[src/rtl/reg_delay_pkg.sv]
// Shared helpers for the runtime-selectable delay line.
package reg_delay_pkg;

    // Width needed to encode a delay in 0..max_depth.
    function automatic int unsigned delay_w(input int unsigned max_depth);
        return $clog2(max_depth + 1);
    endfunction

    // Map a requested delay onto the legal range 1..max_depth.
    function automatic int unsigned clamp_delay(input int unsigned sel,
                                                input int unsigned max_depth);
        if (sel == 0) begin
            return 1;
        end else if (sel > max_depth) begin
            return max_depth;
        end else begin
            return sel;
        end
    endfunction

endpackage

[src/rtl/reg_delay_stage.sv]
// One {valid, data} register stage of the delay line, frozen when ce is low.
module reg_delay_stage #(
    parameter int unsigned WIDTH = 18
) (
    input  logic             clk,
    input  logic             reset,
    input  logic             ce,
    input  logic             in_valid,
    input  logic [WIDTH-1:0] in_data,
    output logic             out_valid,
    output logic [WIDTH-1:0] out_data
);

    logic             valid_d, valid_q;
    logic [WIDTH-1:0] data_d, data_q;

    // Load from the previous stage on enabled cycles, hold otherwise.
    always_comb begin
        valid_d = valid_q;
        data_d  = data_q;
        if (ce) begin
            valid_d = in_valid;
            data_d  = in_data;
        end
    end

    // Stage register with synchronous clear.
    always_ff @(posedge clk) begin
        if (reset) begin
            valid_q <= 1'b0;
            data_q  <= '0;
        end else begin
            valid_q <= valid_d;
            data_q  <= data_d;
        end
    end

    assign out_valid = valid_q;
    assign out_data  = data_q;

endmodule

[src/rtl/reg_delay_var.sv]
// Multi-lane delay line with a runtime-selectable tap and output masking while
// the line refills after a delay change.
module reg_delay_var
    import reg_delay_pkg::*;
#(
    parameter int unsigned DATA_WIDTH    = 18,
    parameter int unsigned LANES         = 1,
    parameter int unsigned MAX_DEPTH     = 8,
    parameter int unsigned DEFAULT_DELAY = 8,
    localparam int unsigned DW           = delay_w(MAX_DEPTH),
    localparam int unsigned W            = LANES * DATA_WIDTH
) (
    input  logic          clk,
    input  logic          reset,
    input  logic          ce,
    input  logic          in_valid,
    input  logic [W-1:0]  in_data,
    input  logic [DW-1:0] delay_sel,
    output logic          out_valid,
    output logic [W-1:0]  out_data,
    output logic [DW-1:0] delay_active,
    output logic          settling
);

    // Index 0 is the input; index k is the output of physical stage k.
    logic         stage_valid [MAX_DEPTH+1];
    logic [W-1:0] stage_data  [MAX_DEPTH+1];

    assign stage_valid[0] = in_valid;
    assign stage_data[0]  = in_data;

    for (genvar k = 1; k <= MAX_DEPTH; k++) begin : g_stage
        reg_delay_stage #(
            .WIDTH (W)
        ) u_stage (
            .clk       (clk),
            .reset     (reset),
            .ce        (ce),
            .in_valid  (stage_valid[k-1]),
            .in_data   (stage_data[k-1]),
            .out_valid (stage_valid[k]),
            .out_data  (stage_data[k])
        );
    end

    logic [DW-1:0] sel_clamped;
    logic [DW-1:0] active_d, active_q;
    logic [DW-1:0] settle_d, settle_q;
    logic          change;

    // Clamp the requested delay into 1..MAX_DEPTH.
    always_comb begin
        sel_clamped = DW'(clamp_delay(int'(delay_sel), MAX_DEPTH));
    end

    // Track delay changes and count enabled edges until the tap holds a post-change word.
    always_comb begin
        active_d = active_q;
        settle_d = settle_q;
        change   = (sel_clamped != active_q);
        if (change) begin
            active_d = sel_clamped;
            settle_d = sel_clamped;
        end
        // An enabled change edge already moves the word it accepts into stage 1,
        // so it counts as the first refill step.
        if (ce && settle_d != '0) begin
            settle_d = settle_d - 1'b1;
        end
    end

    // Delay and settle-counter registers; reset wins over ce and delay changes.
    always_ff @(posedge clk) begin
        if (reset) begin
            active_q <= DW'(DEFAULT_DELAY);
            settle_q <= '0;
        end else begin
            active_q <= active_d;
            settle_q <= settle_d;
        end
    end

    logic         tap_valid;
    logic [W-1:0] tap_data;

    // Output tap mux selecting stage delay_active.
    always_comb begin
        tap_valid = stage_valid[1];
        tap_data  = stage_data[1];
        for (int unsigned k = 1; k <= MAX_DEPTH; k++) begin
            if (active_q == DW'(k)) begin
                tap_valid = stage_valid[k];
                tap_data  = stage_data[k];
            end
        end
    end

    assign settling     = (settle_q != '0);
    assign out_valid    = tap_valid & ~settling;
    assign out_data     = tap_data;
    assign delay_active = active_q;

endmodule

[config.mk]
export PLATFORM = ihp-sg13g2
export DESIGN_NAME = reg_delay_var
export DESIGN_NICKNAME = d
export VERILOG_FILES = /design/src/rtl/reg_delay_pkg.sv /design/src/rtl/reg_delay_stage.sv /design/src/rtl/reg_delay_var.sv
export SDC_FILE = /design/constraint.sdc
export NUM_CORES = 1
export LEC_CHECK = 0
export BUFFER_PORTS_ARGS = -buffer_cell sg13g2_buf_2
export CORE_ASPECT_RATIO = 1.5
export CORE_MARGIN = 35
export CORE_UTILIZATION = 40
export DETAILED_ROUTE_END_ITERATION = 7
export PLACE_DENSITY = 0.6
export SLEW_MARGIN = 40
export SYNTH_ARGS = -nofsm -noshare
export SYNTH_HDL_FRONTEND = slang
export SYNTH_SLANG_ARGS = --single-unit
[constraint.sdc]
create_clock -name clk -period 4 [get_ports clk]
set_clock_uncertainty 0.15 [all_clocks]
set_input_delay 0.8 -clock clk [delete_from_list [all_inputs] [get_ports clk]]
set_output_delay 0.8 -clock clk [all_outputs]
set_load 0.03 [all_outputs]
Yosys cells after proc, flatten, opt, wreduce, memory -nomap -nowiden:

Index checks and enable logic that the tools add are counted.
Widths: inputs -> output; s select.

* $lt $le $gt $ge: 1
* bitwise gates (word level): 2
* eq/ne operators: 8
* add/subtract/negate cells: 1
* reduce and logical (&&, ||, !) cells: 4
* muxes and demuxes: 18

Operator list (count)
* $mux 18: 7
* $eq 4x3->1 const B: 4
* $mux 4: 4
* $eq 4x2->1 const B: 2
* $reduce_bool 4->1: 2
* $mux 1: 7
* $eq 4x4->1 const B: 1
* $gt 4x4->1 const B: 1
* $logic_not 4->1: 1
* $ne 4x4->1: 1
* $sub 4x1->4 const B: 1
* $and 1x1->1: 1
* $logic_and 1x1->1: 1
* $not 1->1: 1

* output and inout port bits: 24
* flip-flop bits (word level): 160
* bits of input ports: 26

Longest topological paths before layout:

Gate-level depths: netlist (run 1).

* depth in word-level cells: 9
* mapped depth: 10
* mapped depth without buffers: 6

Modules after synthesis:

Synthesis (run 1) repeated with hierarchy kept, for this count alone.

* cells, all modules: 1076
* area total of the unflattened synthesis: 16697.8 um^2

By module, submodules not included
* reg_delay_stage: instances 8, area an instance 1573.1 um^2, cells each 83
* reg_delay_var: instances 1, area an instance 4113.2 um^2, cells each 412

Least setup slack after synthesis (run 1):

Ideal clock, no wire load.

* path kind: reg2out
* start point: register active_q[2] (netlist: delay_active[2])
* end point: output out_data[17]
* path buffers: 4
* setup slack: 1658 ps
* arrival time: 1392 ps
* cell stages (with the launch flop): 11
* required time: 3050 ps
* cells stage by stage: dfrbpq_1 -> buf_8 -> nand2b_2 -> buf_2 -> or2_1 -> buf_1 -> buf_2 -> a21oi_1 -> o21ai_1 -> a21oi_1 -> nor3_1

* longest elaborated chain between the ends: 8
* elaborated cells between the ends (all ways): 14

Ends and longest elaborated chain
* from (decl): line reg_delay_var.sv:47 `logic [DW-1:0] active_d, active_q;`
* from (signal assigned): line reg_delay_var.sv:75 `active_q <= DW'(DEFAULT_DELAY);`
* from (signal assigned): line reg_delay_var.sv:78 `active_q <= active_d;`
* $eq 4x2->1: line reg_delay_var.sv:91 `if (active_q == DW'(k)) begin`
* $mux 18 (6 in series): line reg_delay_var.sv:91
* $mux 18 (*): line reg_delay_var.sv:91
* to (decl): line reg_delay_var.sv:20 `output logic [W-1:0] out_data,`

Mark *: on every way between the ends. The rest lies on a longest branch, timed or not.

Worst setup path in the final report (run 1):

* start point: register active_q[0] (netlist: delay_active[0])
* end point: output out_data[12]

The elaborated chain is that of the path after synthesis.

==> summary.md, run 1 <==
| Metric | Value |
|---|---|
| Status | finished with violations |
| Violations in the final reports | max-fanout violations |
| Clock root cell | sg13g2_buf_8 |
| Vias in the first global route | 7645 |
| H-tree Lvls | 5 |
| Share of synthesized area occupied by flip-flops and latches | 0.508 |
| Launching element of the worst setup path | delay_active[0] |
| Die boundary width | ~230 microns |
| Source-to-sink clock delay at the later pin of the worst-skew pair | 0.37 ns |
| Area of the die | 0.0716 sq mm |
| Number of diodes | 0 |
| Number of DRC markers in iteration 0 | 285 |
| Synthesized netlist cell count | between 1000 and 1500 |
| Kind of path behind the tightest hold check | flop to flop |
| Die height | 311 microns |
| Max_cap viols | 0 |
| Setup total negative slack | 0 ns |
| Largest driver fanout on the critical path | 8 |
| Least-Margin Pin Slew | 0.354 ns |
| Maximum VDD drop | 3.66 mV |
| GR Util All Layers | 0.0537 |
| Largest net degree at the start of global routing | 17 |
| Time the final worst path needs with I/O delays and setup | 3.08 ns |
| Critical path endpoint category | output pin |
| Worst endpoint required time | 3.05 ns |
| Number of max-fanout violations in the final report | 1 |
| Fin nets | 1362 |
| Warnings from Yosys | 1 |
| Fraction of layout instances using a drive strength above 1 | 0.0817 |
| Number of input and output port buffers inserted | roughly 50 |
| Worst hold start | g_stage[8].u_stage.out_data[8] |
| Standard cell core area | ~0.038 sq mm |
| Commonest cells after routing, fill and taps aside | sg13g2_nand2_1, sg13g2_a21oi_1, sg13g2_dfrbpq_1, sg13g2_tiehi, sg13g2_buf_1 |
| Max Transition Viols Final | 0 |
| Critical R2R Launch | delay_active[1] |
| Maximum clock frequency | 325 MHz |
| DR vias | between 7000 and 8000 |
| Avg Cell Area, Syn | ~15 sq um |
| CTS Hold Bufs | 0 |
| Routed via count divided by cell count | between 5 and 6 |
| Total clock buffers created by CTS | 49 |
| DRC viols | 0 |
| Clock Sinks | 160 |
| Placement row count | between 60 and 70 |
| Startpoint type of the worst setup path | flop |
| CP arrival | 2.13 ns |
| Initial antenna violation count | 0 |
| Hold violation total from the final report | 0 |
| Total congestion overflow | 0 |
| Number of well-tap cells placed | 0 |
| CTS clk-pin slew, worst paths | 0.03 ns |
| Worst-case clock buffer depth | 3 |
| Power per Cell Area | 225 mW/mm^2 |
| PostCTS Resize Cnt | 0 |
| Final setup violating endpoints | 0 |
| Leading area contributor after synthesis | sg13g2_dfrbpq_1 |
| Ratio of final minimum period to clock period | 0.770 |
| Crit path kind | flop to output pin |
| Remaining antenna violation count | 0 |
| Initial DRT Pass Iterations | 6 |
| Layout filler cell count | ~2300 |
| Post-synth top area share | 0.508 |
| CTS tree | done |
| Area of combinational cells with multiple inputs | 0.00665 sq mm |
| Wire length per cell | 21.8 microns |
| Global placer's final weighted congestion | 0.484 |
| Area growth, synth to finish | 19.9% |
| Top area cells in the synthesized netlist | sg13g2_dfrbpq_1, sg13g2_nand2_1, sg13g2_a21oi_1 |
| First-pass GRT wire length | 46.9 mm |
| Top-Level Pins | 50 |
| Post-synthesis cell area | 0.0154 sq mm |
| Final wirelength | 29.1 mm |
| Post-CTS Setup Bufs | 0 |
| Number of synthesized register bits | 160 |
| Leading cell type in the layout, fill and taps excluded | sg13g2_nand2_1 |
| Leakage | 1250 nW |
| Count of different cell masters after synthesis | 33 |
| Half-perimeter wire length after placement | between 20 and 25 mm |
| Slew Limit Headroom | 0.859 |
| Unrepaired setup endpoints after global routing | false |
| Sequential cell area | 0.00784 sq mm |
| Worst Hold Margin | 0.151 ns |
| Initial Utilization | 0.411 |
-- final cells by class --
| class | count | share of cell area |
|---|---|---|
| repair buffers | 169 | 0.0711 |
| flip-flops and latches | 160 | 0.423 |
| multi-input cells | 789 | 0.359 |
| inverters | 7 | 0.00206 |
| clock buffers | 49 | 0.0813 |
| tie cells | 160 | 0.0627 |
-- synth_stat cells, drive strengths merged --
| master | instances |
|---|---|
| nand2 | 330 |
| a21oi | 213 |
| dfrbpq | 160 |
| buf | 94 |
| o21ai | 81 |
| or2 | 56 |
| nor2 | 31 |
| a22oi | 20 |
| nor3 | 19 |
| nand2b | 9 |
| inv | 7 |
| nor2b | 7 |
| nand3 | 4 |
| a21o | 3 |
| and2 | 3 |
| nand3b | 3 |
| nand4 | 3 |
| mux2 | 2 |
| xnor2 | 2 |
| a221oi | 1 |
| and3 | 1 |
| or3 | 1 |
| tiehi | 1 |
-- routing by layer --
metal | up-vias | wire (microns) | global-route usage
Metal4 | 0 | 285 | 0
Metal5 | - | 0 | 0
Metal2 | 3187 | 15500 | 0.129
Metal3 | 46 | 13300 | 0.0897
Metal1 | 4032 | - | -
-- worst max-delay path: stages, from the launching register on --
cell and delay (ns):
sg13g2_dfrbpq_1 0.23, sg13g2_buf_1 0.17, sg13g2_buf_1 0.22, sg13g2_buf_1 0.21, sg13g2_buf_1 0.21, sg13g2_nor2_1 0.07
sg13g2_nor3_1 0.10, sg13g2_a21oi_1 0.09, sg13g2_o21ai_1 0.13, sg13g2_a22oi_1 0.11, sg13g2_a21oi_1 0.10, sg13g2_buf_2 0.13
-- logic make-up after synthesis --
group,after synthesis,share of synthesized area
and+or+nand+nor,467,0.236
AOI/OAI and AO/OA,318,0.191
DFF,160,0.508
buffers and inverters,101,0.0609
xor gates and xnor gates,2,0.00188
muxes,2,0.00247
other,1,0.000470
-- where the power goes --
part           switching [mW]  internal (mW)  total (mW)
registers              0.0136           2.20        2.21
clock network           0.523           1.18        1.71
logic                   0.163         0.0758       0.239
-- metrics by stage --
stage / std cells / utilization / area (sq um) / worst slack (ns) / power (mW)
2_1_floorplan: 1210 / - / 16600 / 1.66 / 2.40
3_3_place_gp: 1285 / 0.453 / 17000 / 1.35 / 2.47
3_5_place_dp: 1285 / 0.453 / 17000 / 1.30 / 2.47
4_1_cts: 1334 / 0.493 / 18500 / 0.877 / 4.19
5_1_grt: 1334 / 0.493 / 18500 / 0.703 / 4.29
6_report: 1334 / 0.493 / 18500 / 0.922 / 4.16
-- worst paths after layout --
path                                                  endpoint  depth (start not counted)  slack, ns
worst max-delay path                              out_data[12]                         11       0.92
worst min-delay path            g_stage[8].u_stage.out_data[8]                          2       0.15
worst max register to register                     settle_q[1]                          7       2.22
worst min register to register  g_stage[8].u_stage.out_data[8]                          2       0.15
-- state kept, by name (all words and copies together) (netlist names) --
signal,count
g_stage.u_stage.out_data,144
g_stage.u_stage.out_valid,8
delay_active,4
settle_q,4
Note: power is estimated with default switching activity, not from simulation.
==> run 2: changes to the inputs <==
- ABC_AREA: unset -> 1
- clock period: 4 -> 3.2 ns (I/O delays scaled with it)
==> run 2 against run 1 <==
Compared with the run above: the flow still finishes with violations (max-fanout violations); non-clock buffer count shrank 8; largest power group unchanged; routed wire length decreased by 11%; combinational power grew 49%; sequential power rose by 31%; largest cell class unchanged; clock-buffer cell count unchanged; critical path type unchanged; critical endpoint is now out_data[11].
==> summary.md, run 2 <==
| Metric | Value |
|---|---|
| Synth top cells by count | sg13g2_a21oi_1, sg13g2_o21ai_1, sg13g2_dfrbpq_1 (was sg13g2_nand2_1, sg13g2_a21oi_1, sg13g2_dfrbpq_1) |
| Wire length per cell | 20.6 microns (was 21.8 microns) |
| Worst-case clock buffer depth | 3 (unchanged) |
| Buffering stage count on the worst path with inverters included | 4 (was 5) |
| Area growth, synth to finish | 22.5% (was 19.9%) |
| Routed via count divided by cell count | 5.30 (was 5.45) |
| Post-CTS Setup Bufs | 0 (unchanged) |
| Share of synthesized area occupied by flip-flops and latches | 0.539 (was 0.508) |
| Total clock buffers created by CTS | 49 (unchanged) |
| PostCTS Resize Cnt | 0 (unchanged) |
| Leakage | 1210 nW (was 1250 nW) |
| Critical path endpoint category | output pin (unchanged) |
| Area after DPL | 0.0163 sq mm (was 0.0170 sq mm) |
| Number of well-tap cells placed | 0 (unchanged) |
| Kind of path behind the tightest hold check | flop to flop (unchanged) |
| Least-Margin Pin Slew | 0.305 ns (was 0.354 ns) |
| Most instantiated flip-flop cell in the synthesis netlist | sg13g2_dfrbpq_1 (unchanged) |
| Most common cell in the netlist | sg13g2_a21oi_1 (was sg13g2_nand2_1) |
| Total congestion overflow | 0 (unchanged) |
| DRC viols | 0 (unchanged) |
| Top-Level Pins | 50 (unchanged) |
| Layout filler cell count | 2164 (was 2295) |
| Number of diodes | 0 (unchanged) |
| Number of input and output port buffers inserted | 49 (unchanged) |
| DR vias | 6651 (was 7265) |
| Number of max-fanout violations in the final report | 1 (unchanged) |
| Final total power | 5.38 mW (was 4.16 mW) |
| Largest register FFs | 144 (unchanged) |
| CTS clk-pin slew, worst paths | 0.03 ns (about the same) |
| Placement row count | 61 (was 62) |
| Max Transition Viols Final | 0 (unchanged) |
| Post-Layout Inst Area | 0.0178 sq mm (was 0.0185 sq mm) |
| Cell with the largest stage delay on the worst path | sg13g2_dfrbpq_1 (unchanged) |
| Ratio of final minimum period to clock period | 0.841 |
| Final wirelength | 25.9 mm (was 29.1 mm) |
| Initial Utilization | 0.406 (was 0.411) |
| Cell type with the highest occurrence count on the critical path | sg13g2_nand2_1 (was sg13g2_buf_1) |
| Max_cap viols | 0 (unchanged) |
| CTS tree | done (unchanged) |
| Largest net degree at the start of global routing | 17 (unchanged) |
| Leading cell type in the layout, fill and taps excluded | sg13g2_a21oi_1 (was sg13g2_nand2_1) |
| Global placer's final weighted congestion | 0.478 (was 0.484) |
| Status | finished with violations (unchanged) |
| Time the final worst path needs with I/O delays and setup | 2.69 ns |
| Violations in the final reports | max-fanout violations (unchanged) |
| Synthesized netlist cell count | 962 (was 1051) |
| Source-to-sink clock delay at the later pin of the worst-skew pair | 0.37 ns (about the same) |
| CTS Hold Bufs | 0 (unchanged) |
| Die height | 304 microns (was 311 microns) |
| Worst endpoint required time | 2.41 ns (was 3.05 ns) |
| Post-synthesis cell area | 0.0145 sq mm (was 0.0154 sq mm) |
| Clock Sinks | 160 (unchanged) |
| Remaining antenna violation count | 0 (unchanged) |
| Number of synthesized register bits | 160 (unchanged) |
| Count of different cell masters after synthesis | 22 (was 33) |
| Util after Layout | 0.497 (was 0.493) |
| Avg Cell Area, Syn | 15.1 sq um (was 14.7 sq um) |
| Power per Cell Area | 302 mW/mm^2 (was 225 mW/mm^2) |
| Die boundary width | 226 microns (was 230 microns) |
| Fraction of layout instances using a drive strength above 1 | 0.104 (was 0.0817) |
| Slew Limit Headroom | 0.878 (was 0.859) |
| GR Util All Layers | 0.0508 (was 0.0537) |
| Final setup violating endpoints | 0 (unchanged) |
| Vias in the first global route | 7078 (was 7645) |
| Top area cells in the synthesized netlist | sg13g2_dfrbpq_1, sg13g2_a21oi_1, sg13g2_o21ai_1 (was sg13g2_dfrbpq_1, sg13g2_nand2_1, sg13g2_a21oi_1) |
| Half-perimeter wire length after placement | 19.8 mm (was 22.6 mm) |
| Commonest cells after routing, fill and taps aside | sg13g2_a21oi_1, sg13g2_o21ai_1, sg13g2_dfrbpq_1, sg13g2_tiehi, sg13g2_nand2_1 (was sg13g2_nand2_1, sg13g2_a21oi_1, sg13g2_dfrbpq_1, sg13g2_tiehi, sg13g2_buf_1) |
| Gate family responsible for the most delay along the worst path | simple AND/OR/NAND/NOR gates (was buffers and inverters) |
| Area of the die | 0.0685 sq mm (was 0.0716 sq mm) |
| Maximum clock frequency | 371 MHz |
| CP cell instances | inv_1, nor2_1, nand2_2, buf_2, buf_1, a21oi_1, o21ai_1, a22oi_1, nand2_1, nand3_1, nand2_1, nand2_1, nand2_1, buf_2 (was buf_1, buf_1, buf_1, buf_1, nor2_1, nor3_1, a21oi_1, o21ai_1, a22oi_1, a21oi_1, buf_2) |
| Largest driver fanout on the critical path | 8 (unchanged) |
| Clock root cell | sg13g2_buf_8 (unchanged) |
| H-tree Lvls | 5 (unchanged) |
| Standard cell core area | 0.0359 sq mm (was 0.0376 sq mm) |
| Hold violation total from the final report | 0 (unchanged) |
| Initial DRT Pass Iterations | 4 (was 6) |
| Fin nets | 1283 (was 1362) |
| Warnings from Yosys | 1 (unchanged) |
| Unrepaired setup endpoints after global routing | false (unchanged) |
| Delay contributed by the slowest stage of the critical path | 0.24 ns (was 0.23 ns) |
| Maximum VDD drop | 13.1 mV (was 3.66 mV) |
| Initial antenna violation count | 0 (unchanged) |
| Number of DRC markers in iteration 0 | 256 (was 285) |
| First-pass GRT wire length | 42.3 mm (was 46.9 mm) |
| CP arrival | 1.90 ns (was 2.13 ns) |
| Startpoint type of the worst setup path | flop (unchanged) |
| Leading area contributor after synthesis | sg13g2_dfrbpq_1 (unchanged) |
| Post-synth top area share | 0.539 (was 0.508) |
| Setup total negative slack | 0 ns (unchanged) |
| Crit path kind | flop to output pin (unchanged) |
## run 2: changes by cell type after synthesis, moves of 14 or more
cell            delta
sg13g2_a21oi_1    +20
sg13g2_buf_1      -14
sg13g2_inv_1     +100
sg13g2_nand2_1   -202
sg13g2_nand3_1    +23
sg13g2_nor2_1     -19
sg13g2_nor3_1     -19
sg13g2_o21ai_1    +93
sg13g2_or2_1      -55
## run 2: metal layers
layer	up-vias	GRT usage	wire length [microns]
Metal5	-	0	0
Metal4	0	0	361
Metal3	64	0.0791	11000
Metal2	2798	0.129	14500
Metal1	3789	-	-
## run 2: power by group
group	switching, mW	internal (mW)
registers	0.0413	2.85
logic	0.241	0.115
clock network	0.653	1.48
## run 2: final timing paths
path                            slack (ns)                             end                            from  cells past startpoint
worst max-delay path                  0.51                    out_data[11]                 delay_active[1]                     14
worst min-delay path                  0.16  g_stage[7].u_stage.out_data[3]  g_stage[7].u_stage.out_data[3]                      2
worst max register to register        1.87                     settle_q[1]                 delay_active[1]                     10
worst min register to register        0.16  g_stage[7].u_stage.out_data[3]  g_stage[7].u_stage.out_data[3]                      2
## run 2: tightest hold or removal path: cells and delay by family (launching register included)
kind | cells | cell delay, ns
AOI/OAI and AO/OA | 1 | 0.06
buffers and inverters | 1 | 0.05
DFF | 1 | 0.16
## run 2: cell type report
| class | count | area, sq um | area share |
|---|---|---|---|
| tie | 160 | 1160 | 0.0651 |
| inverter | 110 | 615 | 0.0345 |
| multi-input combinational | 615 | 5430 | 0.305 |
| sequential | 160 | 7840 | 0.440 |
| clock buffer | 49 | 1500 | 0.0844 |
| timing repair buffer | 161 | 1270 | 0.0714 |
## run 2: cells by family (layout without fill, tap and decap cells)
kind of cell	Yosys count	in the layout	synth area share
flip-flops	160	160	0.539
AND/OR/NAND/NOR	189	189	0.105
other	1	160	0.000499
AO/OA/AOI/OAI	423	423	0.266
XOR/XNOR	3	3	0.00299
buffers and inverters	186	320	0.0871
## run 2: stage by stage
| step | cells | worst slack (ns) | hold slack (ns) |
|---|---|---|---|
| 6_report | 1255 | 0.508 | 0.157 |
| 5_1_grt | 1255 | 0.257 | 0.166 |
| 4_1_cts | 1255 | 0.456 | 0.153 |
| 3_5_place_dp | 1206 | 0.870 | 0.148 |
| 3_3_place_gp | 1206 | 0.894 | 0.146 |
| 2_1_floorplan | 1121 | 1.19 | 0.131 |
==> run 3: changes to the inputs <==
- ABC_AREA: 1 -> 0
- PLACE_DENSITY: 0.6 -> 0.62
- clock period: 3.2 -> 2.25 ns (I/O delays scaled with it)
==> run 3 against run 2 <==
Compared with the run above: flip-flop and latch count stayed put; the run still ends with max-fanout violations unresolved; sequential power increased by 36%; critical path type unchanged; routed wire length grew 20%; total power is 40% higher.
==> summary.md, run 3 (synthesis results as in run 1) <==
| Metric | Value |
|---|---|
| Status | finished with violations (unchanged) |
| Violations in the final reports | max-fanout violations (unchanged) |
| Setup total negative slack | 0 ns (unchanged) |
| Util after Layout | 0.525 (was 0.497) |
| Inst Count DP | 1303 (was 1206) |
| Max_cap viols | 0 (unchanged) |
| Initial antenna violation count | 0 (unchanged) |
| Routed via count divided by cell count | 5.50 (was 5.30) |
| Initial Utilization | 0.411 (was 0.406) |
| Die height | 311 microns (was 304 microns) |
| Final setup violating endpoints | 0 (unchanged) |
| Largest driver fanout on the critical path | 7 (was 8) |
| Leakage | 1210 nW (about the same) |
| Setup slack at placement | 0.139 ns (was 0.870 ns) |
| Leading cell type in the layout, fill and taps excluded | sg13g2_nand2_1 (was sg13g2_a21oi_1) |
| Slew Limit Headroom | 0.850 (was 0.878) |
| Largest net degree at the start of global routing | 17 (unchanged) |
| Maximum VDD drop | 11.4 mV (was 13.1 mV) |
| Delay contributed by the slowest stage of the critical path | 0.23 ns (was 0.24 ns) |
| DR vias | 7593 (was 6651) |
| Layout filler cell count | 2192 (was 2164) |
| Standard cell core area | 0.0376 sq mm (was 0.0359 sq mm) |
| Post-Layout Inst Area | 0.0197 sq mm (was 0.0178 sq mm) |
| Gate family responsible for the most delay along the worst path | compound AO/OA/AOI/OAI gates (was simple AND/OR/NAND/NOR gates) |
| Cell type with the highest occurrence count on the critical path | sg13g2_buf_8 (was sg13g2_nand2_1) |
| Critical R2R Launch | delay_active[1] (unchanged) |
| Crit path kind | flop to output pin (unchanged) |
| Reg-to-reg endpoint | settle_q[1] (unchanged) |
| Source-to-sink clock delay at the later pin of the worst-skew pair | 0.37 ns (about the same) |
| GR Util All Layers | 0.0562 (was 0.0508) |
| Startpoint type of the worst setup path | flop (unchanged) |
| Initial DRT Pass Iterations | 4 (unchanged) |
| CP cell instances | nand3b_1, buf_4, buf_8, or2_1, a21oi_1, o21ai_1, a22oi_1, a21oi_2, buf_8 (was inv_1, nor2_1, nand2_2, buf_2, buf_1, a21oi_1, o21ai_1, a22oi_1, nand2_1, nand3_1, nand2_1, nand2_1, nand2_1, buf_2) |
| Total congestion overflow | 0 (unchanged) |
| Capturing element of the worst setup path | out_data[11] (unchanged) |
| Worst-case clock buffer depth | 3 (unchanged) |
| Number of DRC markers in iteration 0 | 350 (was 256) |
| Clock root cell | sg13g2_buf_8 (unchanged) |
| Area after DPL | 0.0172 sq mm (was 0.0163 sq mm) |
| Final std cells w/o fill | 1380 (was 1255) |
| Placement row count | 62 (was 61) |
| Fraction of layout instances using a drive strength above 1 | 0.159 (was 0.104) |
| Half-perimeter wire length after placement | 23.1 mm (was 19.8 mm) |
| Remaining antenna violation count | 0 (unchanged) |
| Fin nets | 1408 (was 1283) |
| Area growth, synth to finish | 27.9% (was 22.5%) |
| H-tree Lvls | 5 (unchanged) |
| Worst Hold Margin | 0.107 ns (was 0.157 ns) |
| Wire length per cell | 22.4 microns (was 20.6 microns) |
| Ratio of final minimum period to clock period | 0.971 |
| Area of combinational cells with multiple inputs | 0.00697 sq mm (was 0.00543 sq mm) |
| Kind of path behind the tightest hold check | input pin to flop (was flop to flop) |
| Largest register FFs | 144 (unchanged) |
| First-pass GRT wire length | 48.8 mm (was 42.3 mm) |
| Top-Level Pins | 50 (unchanged) |
| Final wirelength | 31.0 mm (was 25.9 mm) |
| Length in cells of the worst reg-to-reg path | 8 (was 10) |
| Area of the die | 0.0716 sq mm (was 0.0685 sq mm) |
| Grt Metal3 use | 0.0899 (was 0.0791) |
| Clock Sinks | 160 (unchanged) |
| Most Used Layer, Global Route | Metal2 (unchanged) |
| Number of well-tap cells placed | 0 (unchanged) |
| Number of max-fanout violations in the final report | 1 (unchanged) |
| CP arrival | 1.59 ns (was 1.90 ns) |
| Power per Cell Area | 380 mW/mm^2 (was 302 mW/mm^2) |
| Least-Margin Pin Slew | 0.375 ns (was 0.305 ns) |
| Hold violation total from the final report | 0 (unchanged) |
| Global Route Metal2 Usage | 0.140 (was 0.129) |
| Path length in cells of the critical path | 9 (was 14) |
| Maximum clock frequency | 458 MHz |
| Global placer's final weighted congestion | 0.488 (was 0.478) |
| Number of input and output port buffers inserted | 49 (unchanged) |
| Worst endpoint required time | 1.65 ns (was 2.41 ns) |
| CTS tree | done (unchanged) |
| Total clock buffers created by CTS | 49 (unchanged) |
| Unrepaired setup endpoints after global routing | true (was false) |
| Buffering stage count on the worst path with inverters included | 3 (was 4) |
| DRC viols | 0 (unchanged) |
| Launching element of the worst setup path | delay_active[1] (unchanged) |
| CTS clk-pin slew, worst paths | 0.03 ns (about the same) |
| Cell with the largest stage delay on the worst path | sg13g2_dfrbpq_2 (was sg13g2_dfrbpq_1) |
| Number of diodes | 0 (unchanged) |
| Final total power | 7.51 mW (was 5.38 mW) |
| Metal4 usage in global routing | 0 (unchanged) |
| Max Transition Viols Final | 0 (unchanged) |
| Commonest cells after routing, fill and taps aside | sg13g2_nand2_1, sg13g2_a21oi_1, sg13g2_tiehi (was sg13g2_a21oi_1, sg13g2_o21ai_1, sg13g2_dfrbpq_1, sg13g2_tiehi, sg13g2_nand2_1) |
| Vias in the first global route | 7738 (was 7078) |
| Fin worst setup slack | 0.0643 ns (was 0.508 ns) |
| Die boundary width | 230 microns (was 226 microns) |
| Critical path endpoint category | output pin (unchanged) |
| Worst setup slack for register-to-register paths | 0.43 ns (was 1.87 ns) |
| Sequential cell area | 0.00785 sq mm (was 0.00784 sq mm) |
| Time the final worst path needs with I/O delays and setup | 2.19 ns |
run 3: cell count changes in the layout (fill, tap and decap cells not counted), moves of 13 or more:
| cell | before | now |
|---|---|---|
| sg13g2_buf_8 | 33 | 54 |
| sg13g2_nand3_1 | 27 | 4 |
| sg13g2_nand2_1 | 128 | 328 |
| sg13g2_buf_4 | 0 | 13 |
| sg13g2_inv_1 | 107 | 7 |
| sg13g2_a21oi_2 | 0 | 36 |
| sg13g2_or2_1 | 0 | 54 |
| sg13g2_o21ai_1 | 174 | 81 |
| sg13g2_a21oi_1 | 231 | 177 |
| sg13g2_nor2_1 | 10 | 28 |
run 3: tightest hold or removal path, delay by kind of cell:
kind            cells  cell delay (ns)
compound gates      1             0.05
buf+inv             1             0.06
simple gates        1             0.03
run 3: layout make-up:
class / count / share of cell area
Clock buffer: 49 / 0.0762
Inverter: 7 / 0.00193
Timing Repair Buffer: 215 / 0.113
Sequential cell: 160 / 0.397
Multi-Input combinational cell: 789 / 0.353
Tie cell: 160 / 0.0588
run 3: timing repair:
| item | 4_1_cts | 5_1_grt |
|---|---|---|
| endpoints found under the setup margin | 19 | 19 |
| hold buffers | 0 | 0 |
| gates resized for setup | 37 | 103 |
| setup buffers | 12 | 19 |
| pin swaps | 15 | 63 |
run 3: layer usage:
layer,routed length (microns),part of all wire,vias to the layer above
Metal1,-,-,4122
Metal2,16700,0.54,3334
Metal3,13500,0.44,137
Metal4,724,0.023,0
Metal5,0,0,-
run 3: worst min path at each step:
stage	start	end	slack (ns)	depth (start not counted)
after global placement	g_stage[8].u_stage.out_data[5]	g_stage[8].u_stage.out_data[5]	0.15	2
after global routing	in_data[11]	g_stage[1].u_stage.out_data[11]	0.07	3
after floorplan	g_stage[8].u_stage.out_data[0]	g_stage[8].u_stage.out_data[0]	0.13	2
after detailed placement	g_stage[8].u_stage.out_data[5]	g_stage[8].u_stage.out_data[5]	0.15	2
after CTS	in_data[2]	g_stage[1].u_stage.out_data[2]	0.08	3
final	in_data[9]	g_stage[1].u_stage.out_data[9]	0.11	3
run 3: report_power, final:
group / internal (mW) / switching [mW]
sequential: 3.91 / 0.0250
clock: 2.11 / 0.955
combinational: 0.198 / 0.319
total: 6.21 / 1.30
